===== config.mk =====
export PLATFORM = ihp-sg13g2
export DESIGN_NAME = d_ff_pipe_flat
export DESIGN_NICKNAME = d
export VERILOG_FILES = /design/src/rtl/d_ff_pipe_if.sv /design/src/rtl/d_ff_pipe.sv /design/src/flat_wrapper.sv
export SDC_FILE = /design/constraint.sdc
export NUM_CORES = 1
export LEC_CHECK = 0
export BUFFER_PORTS_ARGS = -buffer_cell sg13g2_buf_2
export CAP_MARGIN = 20
export CORE_ASPECT_RATIO = 0.5
export CORE_MARGIN = 35
export CORE_UTILIZATION = 40
export CTS_BUF_LIST = sg13g2_buf_4 sg13g2_buf_8 sg13g2_buf_16
export DETAILED_ROUTE_END_ITERATION = 8
export PLACE_DENSITY = 0.58
export SYNTH_ARGS = -nofsm -noshare
export SYNTH_HDL_FRONTEND = slang
export SYNTH_SLANG_ARGS = --single-unit
export TNS_END_PERCENT = 20

===== constraint.sdc =====
create_clock -name clk -period 1 [get_ports clk]
set_clock_uncertainty 0.05 [all_clocks]
set_input_delay 0.1 -clock clk [delete_from_list [all_inputs] [get_ports clk]]
set_output_delay 0.1 -clock clk [all_outputs]
set_load 0.02 [all_outputs]

===== src/rtl/d_ff_pipe_if.sv =====
// Bus interface for the d_ff_pipe delay line: control, input data and the
// registered outputs. clk and reset stay outside as plain module ports.
interface d_ff_pipe_if #(
  parameter int WIDTH = 8,
  parameter int DEPTH = 4
);
  localparam int CW = $clog2(DEPTH + 1);

  logic             preset;
  logic             flush;
  logic             en;
  logic [WIDTH-1:0] d;
  logic             d_valid;
  logic [WIDTH-1:0] q;
  logic             q_valid;
  logic [CW-1:0]    fill_count;

  // Driver side: issues control and data, observes the pipeline outputs
  modport master (
    output preset, flush, en, d, d_valid,
    input  q, q_valid, fill_count
  );

  // Pipeline side: consumes control and data, produces registered outputs
  modport slave (
    input  preset, flush, en, d, d_valid,
    output q, q_valid, fill_count
  );
endinterface


===== src/rtl/d_ff_pipe.sv =====
// d_ff_pipe: WIDTH-bit, DEPTH-stage stallable register pipeline with per-stage
// valid bits, synchronous preset/flush and a registered occupancy counter.
// Edge priority while out of reset: preset > flush > en > hold.
module d_ff_pipe #(
  parameter int               WIDTH      = 8,
  parameter int               DEPTH      = 4,
  parameter logic [WIDTH-1:0] PRESET_VAL = {WIDTH{1'b1}}
) (
  input  logic          clk,
  input  logic          reset,
  d_ff_pipe_if.slave    bus
);

  localparam int            CW       = $clog2(DEPTH + 1);
  localparam logic [CW-1:0] FILL_MAX = CW'(DEPTH);
  localparam logic [CW-1:0] FILL_ONE = CW'(1);

  logic [WIDTH-1:0] s_q [DEPTH];
  logic [WIDTH-1:0] s_d [DEPTH];
  logic [DEPTH-1:0] v_q;
  logic [DEPTH-1:0] v_d;
  logic [CW-1:0]    fill_q;
  logic [CW-1:0]    fill_d;

  // Next-state selection for stage data, stage valids and the occupancy count
  always_comb begin
    for (int i = 0; i < DEPTH; i++) begin
      s_d[i] = s_q[i];
    end
    v_d    = v_q;
    fill_d = fill_q;

    if (bus.preset) begin
      for (int i = 0; i < DEPTH; i++) begin
        s_d[i] = PRESET_VAL;
      end
      v_d    = {DEPTH{1'b1}};
      fill_d = FILL_MAX;
    end else if (bus.flush) begin
      // Data is deliberately retained; only the qualifiers are dropped
      v_d    = {DEPTH{1'b0}};
      fill_d = {CW{1'b0}};
    end else if (bus.en) begin
      // Bubbles still move data so the shift path is independent of d_valid
      s_d[0] = bus.d;
      v_d[0] = bus.d_valid;
      for (int i = 1; i < DEPTH; i++) begin
        s_d[i] = s_q[i-1];
        v_d[i] = v_q[i-1];
      end
      // Count only moves when exactly one of entry/exit carries a valid word,
      // which keeps it inside 0..DEPTH by construction
      case ({bus.d_valid, v_q[DEPTH-1]})
        2'b10:   fill_d = fill_q + FILL_ONE;
        2'b01:   fill_d = fill_q - FILL_ONE;
        default: fill_d = fill_q;
      endcase
    end else begin
      // Stall: every register keeps its value
      v_d    = v_q;
      fill_d = fill_q;
    end
  end

  // State registers; reset clears in-flight data without waiting for an edge
  always_ff @(posedge clk or negedge reset) begin
    if (!reset) begin
      for (int i = 0; i < DEPTH; i++) begin
        s_q[i] <= {WIDTH{1'b0}};
      end
      v_q    <= {DEPTH{1'b0}};
      fill_q <= {CW{1'b0}};
    end else begin
      for (int i = 0; i < DEPTH; i++) begin
        s_q[i] <= s_d[i];
      end
      v_q    <= v_d;
      fill_q <= fill_d;
    end
  end

  assign bus.q          = s_q[DEPTH-1];
  assign bus.q_valid    = v_q[DEPTH-1];
  assign bus.fill_count = fill_q;

endmodule


===== src/flat_wrapper.sv =====
// flat-port wrapper written by rule: the top's interface ports become plain ports
module d_ff_pipe_flat 
#(
  parameter int               WIDTH      = 8,
  parameter int               DEPTH      = 4,
  parameter logic [WIDTH-1:0] PRESET_VAL = {WIDTH{1'b1}}
)
  (clk, reset, bus_preset, bus_flush, bus_en, bus_d, bus_d_valid, bus_q, bus_q_valid, bus_fill_count);
  d_ff_pipe_if #(.WIDTH(WIDTH), .DEPTH(DEPTH)) bus_i ();
  input  logic clk;
  input  logic reset;
  input wire logic [$bits(bus_i.preset)-1:0] bus_preset;
  input wire logic [$bits(bus_i.flush)-1:0] bus_flush;
  input wire logic [$bits(bus_i.en)-1:0] bus_en;
  input wire logic [$bits(bus_i.d)-1:0] bus_d;
  input wire logic [$bits(bus_i.d_valid)-1:0] bus_d_valid;
  output wire logic [$bits(bus_i.q)-1:0] bus_q;
  output wire logic [$bits(bus_i.q_valid)-1:0] bus_q_valid;
  output wire logic [$bits(bus_i.fill_count)-1:0] bus_fill_count;
  assign bus_i.preset = bus_preset;
  assign bus_i.flush = bus_flush;
  assign bus_i.en = bus_en;
  assign bus_i.d = bus_d;
  assign bus_i.d_valid = bus_d_valid;
  assign bus_q = bus_i.q;
  assign bus_q_valid = bus_i.q_valid;
  assign bus_fill_count = bus_i.fill_count;
  d_ff_pipe #(.WIDTH(WIDTH), .DEPTH(DEPTH), .PRESET_VAL(PRESET_VAL)) u_core (.clk(clk), .reset(reset), .bus(bus_i));
endmodule

==> impl_results.md, run 1 <==
- Number of global-route vias before repair: 1378
- Slew Limit Fails: 0
- Nets@finish: 244
- Antenna cells: 0
- CP cell instances: nor2b_1 -> a22oi_1 -> or3_1 -> nand3_1
- Synth Register Bits: 39
- Most frequent cells in the layout: dfrbpq_1 (39), nor2b_1 (38), o21ai_1 (36)
- Multi-input logic area: 1140 µm²
- CTS tree: built
- Critical Path Source Type: register
- RR Startpoint: u_core.bus.fill_count[0]
- Std-Cell Core Area: 7810 µm²
- # Max-Cap Violations: 0
- Crit path max-delay family: simple AND/OR/NAND/NOR gates
- Mux contribution to synthesized area: 0.543%
- Worst stage delay on the critical path: 0.22 ns
- Highest Signal Layer: Metal4
- Largest family of logic cells by synthesized area: simple AND/OR/NAND/NOR gates
- Final antenna-violating net count: 0
- Netlist cell types: 22
- Total power: 2.85 mW
- Min Tclk post-route: 0.848 ns
- Routed wire length: 5.29 mm
- Routed Metal2 length: 2.74 mm
- Sequential fraction of the synthesis area: 57.2%
- Worst setup EP type: register
- Clk slew on worst S/H paths: 0.04 ns
- Status: complete, no violations
- DRC violations left: 0
- Sum Neg Setup Slack: 0 ns
- Tap cells: 0
- Crit path DAT: 0.91 ns
- Critical path depth: 4
- Commonest non-fill, non-tap cell in the layout: dfrbpq_1
- Die ar.: 26800 µm²
- WS Path Type: register to register
- Ys Warns: 1
- Final Cycle Share: 84.8%
- TritonRoute pass-1 iters: 4
- Root Buffer: buf_4
- Ports: 26
- Mean area per synthesized cell: 17.7 µm²
- Total track usage: 2.82%
- Slowest stage cell, crit path: dfrbpq_1
- Crit path buffers/inverters: 0
- CP Max Fanout: 4
- Routed vias/inst: 5.60
- Port Buffers: 25
- Post-CTS sizing: 0
- Metal3 wire len: 2.54 mm
- First-pass GRT wire length: 8.32 mm
- Initial antenna violation count: 0
- Reg2Reg Setup Slack: 0.15 ns
- Slew headroom: 90.6%
- Final Hold Fails: 0
- Fmax: 1180 MHz
- Drt wl/cell: 23.1 µm
- Num CTS Buffers: 9
- Simple-gate area share of the yosys netlist: 21.0%
- Post-Syn Area: 3340 µm²
- Pleak: 279 nW
- Hold Crit Class: primary input to register
- WP data required: 1.06 ns
- Metal4 WL: 16 µm
- Reg2reg path depth: 4
- Clock latency on the worst-skew pair: 0.22 ns
- Worst slew pin tran: 0.237 ns
- Die Y-Extent: 135 µm
- Final setup viols: 0
- DP HPWL: 4.16 mm
- Setup bufs post-CTS: 0
- Maximum clock path buffer count: 2
- Std cell rows: 16
- Syn nets: 203
- Area delta synth->final: 9.17%
- # H-tree levels: 3
- Share of cells above drive strength 1: 18.8%
- Post-Synthesis Cells: 189
- Fill cells: 473
- CTS sink cnt: 39
- Peak supply drop: 0.00758 V
- CP Launch Point: u_core.bus.fill_count[0]
- Power density over cell area: 780 nW/µm²
- Min Hold Slack: 0.0251 ns
- Xor and xnor area share after synthesis: 0.869%
- Via count: 1282
- CTS Hold Bufs: 0
- Die span in x: 199 µm
- Reg area: 1910 µm²
- Largest net degree at the start of global routing: 9
- CP endpoint: u_core.bus.fill_count[2]
- Compound-gate portion of the synthesized area: 11.7%
- R2R Path End: u_core.bus.fill_count[2]
- DR iter-0 viols: 67
- Gpl congestion: 0.491
- RSZ-0062 raised after global routing: no
- Max-fanout violation count: 0
- Starting density of the core: 42.8%
- GRT overflow: 0
-- flip-flops by register name (all words and copies together) (netlist names) --
| name | count |
|---|---|
| u_core.v_q | 4 |
| u_core.bus.q | 8 |
| u_core.s_q | 24 |
| u_core.bus.fill_count | 3 |
-- metrics by stage --
step / cells / utilization [%] / cell area [µm²] / setup slack, ns
after floorplan: 189 / - / 3340 / 0.166
after global placement: 219 / 45.0 / 3510 / 0.130
after detailed placement: 219 / 45.0 / 3510 / 0.106
after global routing: 229 / 46.7 / 3650 / 0.0783
after CTS: 229 / 46.7 / 3650 / 0.136
final: 229 / 46.7 / 3650 / 0.152
-- where the power goes --
part,internal [mW],switching (mW)
clock,0.332,0.336
combinational,0.0964,0.100
sequential,1.97,0.0150
total,2.40,0.451
-- cell families after synthesis --
logic type / after synthesis
buf+inv: 21
compound gates: 43
mux: 1
xor+xnor: 2
flops: 39
simple gates: 83
-- synthesized netlist by cell type --
cell,count,area (µm²)
a21oi_1,6,54.4
a22oi_1,1,10.8
and2_1,2,18.1
buf_1,12,87.1
buf_16,2,90.7
buf_2,1,9.07
buf_8,4,94.3
dfrbpq_1,39,1910
inv_1,2,10.9
mux2_1,1,18.1
nand2_1,2,14.5
nand2b_1,1,9.07
nand2b_2,1,14.5
nand3_1,1,9.07
nand3b_1,1,12.7
nand4_1,1,10.9
nor2_1,35,254
nor2b_1,38,345
o21ai_1,36,327
or3_1,1,12.7
xnor2_1,1,14.5
xor2_1,1,14.5
-- worst min-delay path, cell delays in order --
cell and delay [ns]:
buf_2 0.07, a21oi_1 0.04, nand3_1 0.04
-- worst min path at each step --
stage | slack, ns | cells past startpoint | endpoint | start
5_1_grt | 0.007 | 3 | u_core.bus.fill_count[2] | bus_preset
3_3_place_gp | 0.25 | 3 | u_core.bus.fill_count[2] | bus_preset
6_report | 0.03 | 3 | u_core.bus.fill_count[2] | bus_preset
3_5_place_dp | 0.25 | 3 | u_core.bus.fill_count[2] | bus_preset
2_1_floorplan | 0.13 | 1 | u_core.v_q[0] | bus_flush
4_1_cts | 0.02 | 3 | u_core.bus.fill_count[2] | bus_preset
-- per-layer routing --
layer	up-vias	GRT usage (%)
Metal5	-	0
Metal4	0	0
Metal3	6	4.82
Metal2	552	6.66
Metal1	724	-
-- layout make-up --
| type | instances | area share, % |
|---|---|---|
| inverters | 2 | 0.298 |
| flip-flops and latches | 39 | 52.4 |
| clock buffers | 9 | 3.58 |
| multi-input cells | 129 | 31.2 |
| clock inverters | 1 | 0.149 |
| repair buffers | 49 | 12.4 |
(Power assumes the default switching activity.)
==> run 2: changes to the inputs <==
==> constraint.sdc (replaced) <==
create_clock -name clk -period 0.9 [get_ports clk]
set_clock_uncertainty 0.05 [all_clocks]
set_input_delay 0.09 -clock clk [delete_from_list [all_inputs] [get_ports clk]]
set_output_delay 0.09 -clock clk [all_outputs]
set_load 0.02 [all_outputs]
==> run 2 against run 1 <==
- hold slack better by 0.0036 ns
- clock power up 12%
- register-to-register slack worse by 0.08 ns
- sequential power up 12%
- final cell count up 1.3%
- highest routed layer unchanged
==> impl_results.md, run 2 (synthesis gave the netlist of run 1 again) <==
- Status: complete, no violations
- Antenna cells: 0 (unchanged)
- Int Power: 2.68 mW (+12%)
- Worst stage delay on the critical path: 0.36 ns (+0.14 ns)
- Root Buffer: buf_4
- Max-fanout violation count: 0 (unchanged)
- Die ar.: 26800 µm² (unchanged)
- WS Path Type: primary input to register
- Slowest stage cell, crit path: dlygate4sd3_1
- Die span in x: 199 µm (unchanged)
- TritonRoute pass-1 iters: 3 (-1)
- Std cell rows: 16 (unchanged)
- Area after DPL: 3580 µm² (+1.9%)
- Final antenna-violating net count: 0 (unchanged)
- Total power: 3.19 mW (+12%)
- # Max-Cap Violations: 0 (unchanged)
- Area delta synth->final: 12.0%
- Total track usage: 2.87% (+0.051 points)
- Fill cells: 456 (-3.6%)
- WP data required: 0.95 ns (-0.11 ns)
- Final Cell Area: 3740 µm² (+2.6%)
- Most flop-heavy register: u_core.s_q
- Slew headroom: 93.2% (+2.6 points)
- Tap cells: 0 (unchanged)
- DP HPWL: 4.22 mm (+1.6%)
- Ports: 26 (unchanged)
- Pleak: 275 nW (-1.1%)
- R2R Path End: u_core.bus.fill_count[2]
- First-pass GRT wire length: 8.57 mm (+3.0%)
- Sum Neg Setup Slack: 0 ns (unchanged)
- Core Util, Final: 47.9% (+1.2 points)
- GRT overflow: 0 (unchanged)
- Die Y-Extent: 135 µm (unchanged)
- Final Cycle Share: 94.0%
- Nets@finish: 247 (+1.2%)
- Setup bufs post-CTS: 0 (unchanged)
- Clock latency on the worst-skew pair: 0.22 ns (about the same)
- Gate power share: 7.4% (+0.5 points)
- Num CTS Buffers: 9 (unchanged)
- Hold_sp: bus_d[4]
- Starting density of the core: 42.8% (unchanged)
- Commonest non-fill, non-tap cell in the layout: dfrbpq_1
- Peak supply drop: 0.00550 V (-27%)
- CP cell instances: dlygate4sd3_1 -> buf_2 -> nor2_1 -> nand2_1 -> a21oi_1 -> nand2b_1
- CP Max Fanout: 3 (-1)
- Port Buffers: 25 (unchanged)
- Maximum clock path buffer count: 2 (unchanged)
- Most frequent cells in the layout: dfrbpq_1 (37), nor2b_1 (36), o21ai_1 (36)
- Routed vias/inst: 5.54 (-1.1%)
- Drt wl/cell: 22.9 µm (-1.1%)
- Final setup viols: 0 (unchanged)
- Power density over cell area: 852 nW/µm² (+9.1%)
- Max reg flops: 24 (unchanged)
- Worst slew pin tran: 0.171 ns (-0.0655 ns)
- Routed wire length: 5.30 mm (+0.17%)
- Share of cells above drive strength 1: 23.7% (+4.9 points)
- Sw Pwr: 506 µW (+12%)
- Number of global-route vias before repair: 1367 (-0.80%)
- Largest net degree at the start of global routing: 9 (unchanged)
- Switching share of power: 15.9% (+0.029 points)
- CTS sink cnt: 39 (unchanged)
- Critical Path Source Type: primary input
- Gpl congestion: 0.490 (-0.16%)
- Final Hold Fails: 0 (unchanged)
- RR Startpoint: u_core.v_q[3]
- Std-Cell Core Area: 7810 µm² (unchanged)
- Hold Crit Class: primary input to register
- Reg2Reg Setup Slack: 0.07 ns (-0.08 ns)
- Initial antenna violation count: 0 (unchanged)
- DRC violations left: 0 (unchanged)
- Hold Path Stages: 3 (unchanged)
- Worst Hold End: u_core.s_q[28]
- Fmax: 1180 MHz
- Clk slew on worst S/H paths: 0.04 ns (about the same)
- Flop pwr share: 69.2% (-0.4 points)
- Via count: 1285 (+0.23%)
- Clock power share: 23.4% (about the same)
- Worst setup EP type: register
- Min Tclk post-route: 0.846 ns
- Slew Limit Fails: 0 (unchanged)
- DR iter-0 viols: 59 (-12%)
- Reg2reg path depth: 4 (unchanged)
- # H-tree levels: 3 (unchanged)
- Min Hold Slack: 0.0287 ns (+0.00357 ns)
- RSZ-0062 raised after global routing: no
- Crit path DAT: 0.90 ns (about the same)
- CTS tree: built
-- run 2: power by group through the flow --
stage / clock network [mW] / logic [mW] / registers, mW
2_1_floorplan: 0 / 0.148 / 2.23
3_3_place_gp: 0 / 0.231 / 2.23
3_5_place_dp: 0 / 0.235 / 2.23
4_1_cts: 0.768 / 0.238 / 2.20
5_1_grt: 0.829 / 0.262 / 2.21
6_report: 0.745 / 0.237 / 2.21
-- run 2: worst max-delay path by stage --
| stage | endpoint | cells past startpoint | slack, ns | from |
|---|---|---|---|---|
| floorplan | u_core.bus.fill_count[1] | 4 | 0.07 | u_core.v_q[3] |
| global placement | u_core.bus.q[7] | 6 | 0.07 | bus_flush |
| detailed placement | u_core.bus.fill_count[2] | 4 | 0.03 | u_core.v_q[3] |
| CTS | u_core.s_q[17] | 6 | 0.01 | bus_preset |
| global route | u_core.bus.fill_count[2] | 4 | 0.02 | u_core.v_q[3] |
| finish | u_core.bus.fill_count[1] | 6 | 0.05 | bus_preset |
-- run 2: stage by stage --
| stage | instances | worst slack, ns |
|---|---|---|
| after floorplan | 189 | 0.0661 |
| after global placement | 221 | 0.0667 |
| after detailed placement | 221 | 0.0297 |
| after CTS | 232 | 0.0101 |
| after global routing | 232 | 0.0175 |
| final | 232 | 0.0542 |
-- run 2: layout make-up --
cell class	count	area (µm²)	share of cell area, %
sequential	39	1910	51.1
multi-input combinational	129	1150	30.6
clock buffer	9	131	3.49
inverter	2	12.7	0.339
clock inverter	1	5.44	0.145
timing repair buffer	52	533	14.3
-- run 2: timing repair --
| item | 4_1_cts | 5_1_grt |
|---|---|---|
| hold buffers | 1 | 0 |
| setup endpoints to repair | 0 | 30 |
| hold endpoints to repair | 1 | 0 |
| resized for setup | 0 | 5 |
-- run 2: metal layers --
metal   GRT usage, %  wire length, µm
Metal5             0                0
Metal4             0               37
Metal3          5.03             2560
Metal2          6.63             2700
-- run 2: worst max-delay path, delay by kind of cell --
kind,cells,cell delay (ns)
AOI/OAI and AO/OA,1,0.07
buffers and inverters,2,0.45
and+or+nand+nor,3,0.28
==> run 3: changes to the inputs <==
--- a/config.mk
+++ b/config.mk
@@ -7,12 +7,11 @@
 export LEC_CHECK = 0
 export BUFFER_PORTS_ARGS = -buffer_cell sg13g2_buf_2
 export CAP_MARGIN = 20
-export CORE_ASPECT_RATIO = 0.5
 export CORE_MARGIN = 35
-export CORE_UTILIZATION = 40
+export CORE_UTILIZATION = 45
 export CTS_BUF_LIST = sg13g2_buf_4 sg13g2_buf_8 sg13g2_buf_16
 export DETAILED_ROUTE_END_ITERATION = 8
-export PLACE_DENSITY = 0.58
+export PLACE_DENSITY = 0.64
 export SYNTH_ARGS = -nofsm -noshare
 export SYNTH_HDL_FRONTEND = slang
 export SYNTH_SLANG_ARGS = --single-unit
==> run 3 against run 2 <==
- power down 1.3%
- global-route usage up 0.099 points
- hold slack better by 0.0024 ns
- sequential share of layout area up 1.5 points
- final cell count down 0.43%
- count of clock-buffer cells in the layout unchanged
==> impl_results.md, run 3 (synthesis gave the netlist of run 1 again) <==
- Status: complete, no violations
- Slowest stage cell, crit path: dfrbpq_1
- Ports: 26 (unchanged)
- DR iter-0 viols: 65 (+10%)
- Critical Path Source Type: register
- Via count: 1299 (+1.1%)
- Hold_sp: bus_preset
- Non-Filler Instances: 231 (-0.43%)
- Area after DPL: 3490 µm² (-2.4%)
- Std-Cell Core Area: 7150 µm² (-8.5%)
- DRC violations left: 0 (unchanged)
- Slew headroom: 91.9% (-1.3 points)
- Post-CTS sizing: 0 (unchanged)
- Slew Limit Fails: 0 (unchanged)
- Crit path buffers/inverters: 0 (-2)
- Reg2Reg Setup Slack: 0.06 ns (about the same)
- Maximum clock path buffer count: 2 (unchanged)
- Commonest non-fill, non-tap cell in the layout: dfrbpq_1
- WS Path Type: register to register
- Die ar.: 24400 µm² (-9.1%)
- Number of global-route vias before repair: 1317 (-3.7%)
- Routed wire length: 5.17 mm (-2.4%)
- Port Buffers: 25 (unchanged)
- Setup bufs post-CTS: 0 (unchanged)
- RR Startpoint: u_core.v_q[3]
- Gpl congestion: 0.495 (+1.0%)
- Largest net degree at the start of global routing: 9 (unchanged)
- Worst stage delay on the critical path: 0.22 ns (-0.14 ns)
- Critical path depth: 4 (-2)
- Num CTS Buffers: 9 (unchanged)
- CP endpoint: u_core.bus.fill_count[1]
- Tap cells: 0 (unchanged)
- Most flop-heavy register: u_core.s_q
- Std cell rows: 22 (+6)
- Worst slew pin tran: 0.204 ns (+0.0325 ns)
- Final antenna-violating net count: 0 (unchanged)
- Drt wl/cell: 22.4 µm (-2.0%)
- Total track usage: 2.97% (+0.099 points)
- Share of cells above drive strength 1: 17.7% (-6.0 points)
- Hold Crit Class: primary input to register
- TritonRoute pass-1 iters: 4 (+1)
- Final setup viols: 0 (unchanged)
- Final Cycle Share: 93.7% (-0.25 points)
- Antenna cells: 0 (unchanged)
- Max reg flops: 24 (unchanged)
- CTS sink cnt: 39 (unchanged)
- Placed cells: 221 (unchanged)
- Worst setup EP type: register
- Die span in x: 156 µm (-22%)
- CTS tree: built
- Routed vias/inst: 5.62 (+1.5%)
- Sum Neg Setup Slack: 0 ns (unchanged)
- Final Cell Area: 3630 µm² (-3.1%)
- Pleak: 237 nW (-14%)
- Clock latency on the worst-skew pair: 0.21 ns (about the same)
- Die Y-Extent: 156 µm (+16%)
- # H-tree levels: 3 (unchanged)
- WP data required: 0.95 ns (about the same)
- CP Max Fanout: 5 (+2)
- Peak supply drop: 0.00472 V (-14%)
- GRT overflow: 0 (unchanged)
- Max-fanout violation count: 0 (unchanged)
- Initial antenna violation count: 0 (unchanged)
- Crit path max-delay family: simple AND/OR/NAND/NOR gates
- Root Buffer: buf_4
- Starting density of the core: 46.8% (+4.0 points)
- Area delta synth->final: 8.58%
- Power density over cell area: 867 nW/µm² (+1.8%)
- Fmax: 1190 MHz (+0.27%)
- RSZ-0062 raised after global routing: no
- Final Hold Fails: 0 (unchanged)
- Most frequent cells in the layout: dfrbpq_1 (39), nor2b_1 (38), o21ai_1 (36)
- Min Tclk post-route: 0.844 ns (-0.00225 ns)
- DP HPWL: 4.09 mm (-3.3%)
- R2R Path End: u_core.bus.fill_count[1]
- CTS Hold Bufs: 0 (-1)
- Crit path DAT: 0.89 ns (about the same)
- # Max-Cap Violations: 0 (unchanged)
- Nets@finish: 246 (-0.40%)
- CP Launch Point: u_core.v_q[3]
- First-pass GRT wire length: 7.99 mm (-6.7%)
- Clk slew on worst S/H paths: 0.04 ns (about the same)
- Reg2reg path depth: 4 (unchanged)
- CP cell instances: nor2b_1 -> mux2_1 -> nand4_1 -> nand2b_1
run 3: cell types whose count changed in the layout (fill, tap and decap cells not counted), sizes merged:
cell         delta
dlygate4sd3     -1
run 3: worst min-delay path by stage:
stage	to	cells past startpoint	slack (ns)
floorplan	u_core.v_q[0]	1	0.12
global placement	u_core.bus.fill_count[2]	3	0.24
detailed placement	u_core.bus.fill_count[2]	3	0.25
CTS	u_core.bus.fill_count[2]	3	0.01
global route	u_core.s_q[27]	3	0.01
finish	u_core.bus.fill_count[2]	3	0.03
run 3: final cells by class:
type,count,area (µm²)
multi-input cells,129,1140
clock buffers,9,131
repair buffers,51,432
flip-flops and latches,39,1910
inverters,2,10.9
fillers,422,3520
clock inverters,1,5.44
run 3: power breakdown:
part,internal (mW),switching [mW]
clock,0.369,0.360
sequential,2.19,0.0177
combinational,0.102,0.110
run 3: layer usage:
metal / wire length (µm) / track usage (%) / up-vias
Metal5: 0 / 0 / -
Metal4: 147 / 0 / 0
Metal3: 2430 / 5.27 / 19
Metal2: 2600 / 6.76 / 557
Metal1: - / - / 723
run 3: stage by stage:
step	utilization (%)	total power [mW]	hold WS (ns)	setup slack [ns]
after floorplan	-	2.38	0.121	0.0661
after global placement	48.9	2.43	0.244	0.0812
after detailed placement	48.9	2.44	0.246	0.0112
after CTS	50.8	3.18	0.0142	0.0563
after global routing	50.8	3.25	0.0115	0.00630
final	50.8	3.14	0.0311	0.0565
run 3: tightest hold or removal path, cell delays in order:
cell and delay [ns]:
buf_2 0.06, a21oi_1 0.04, nand3_1 0.04
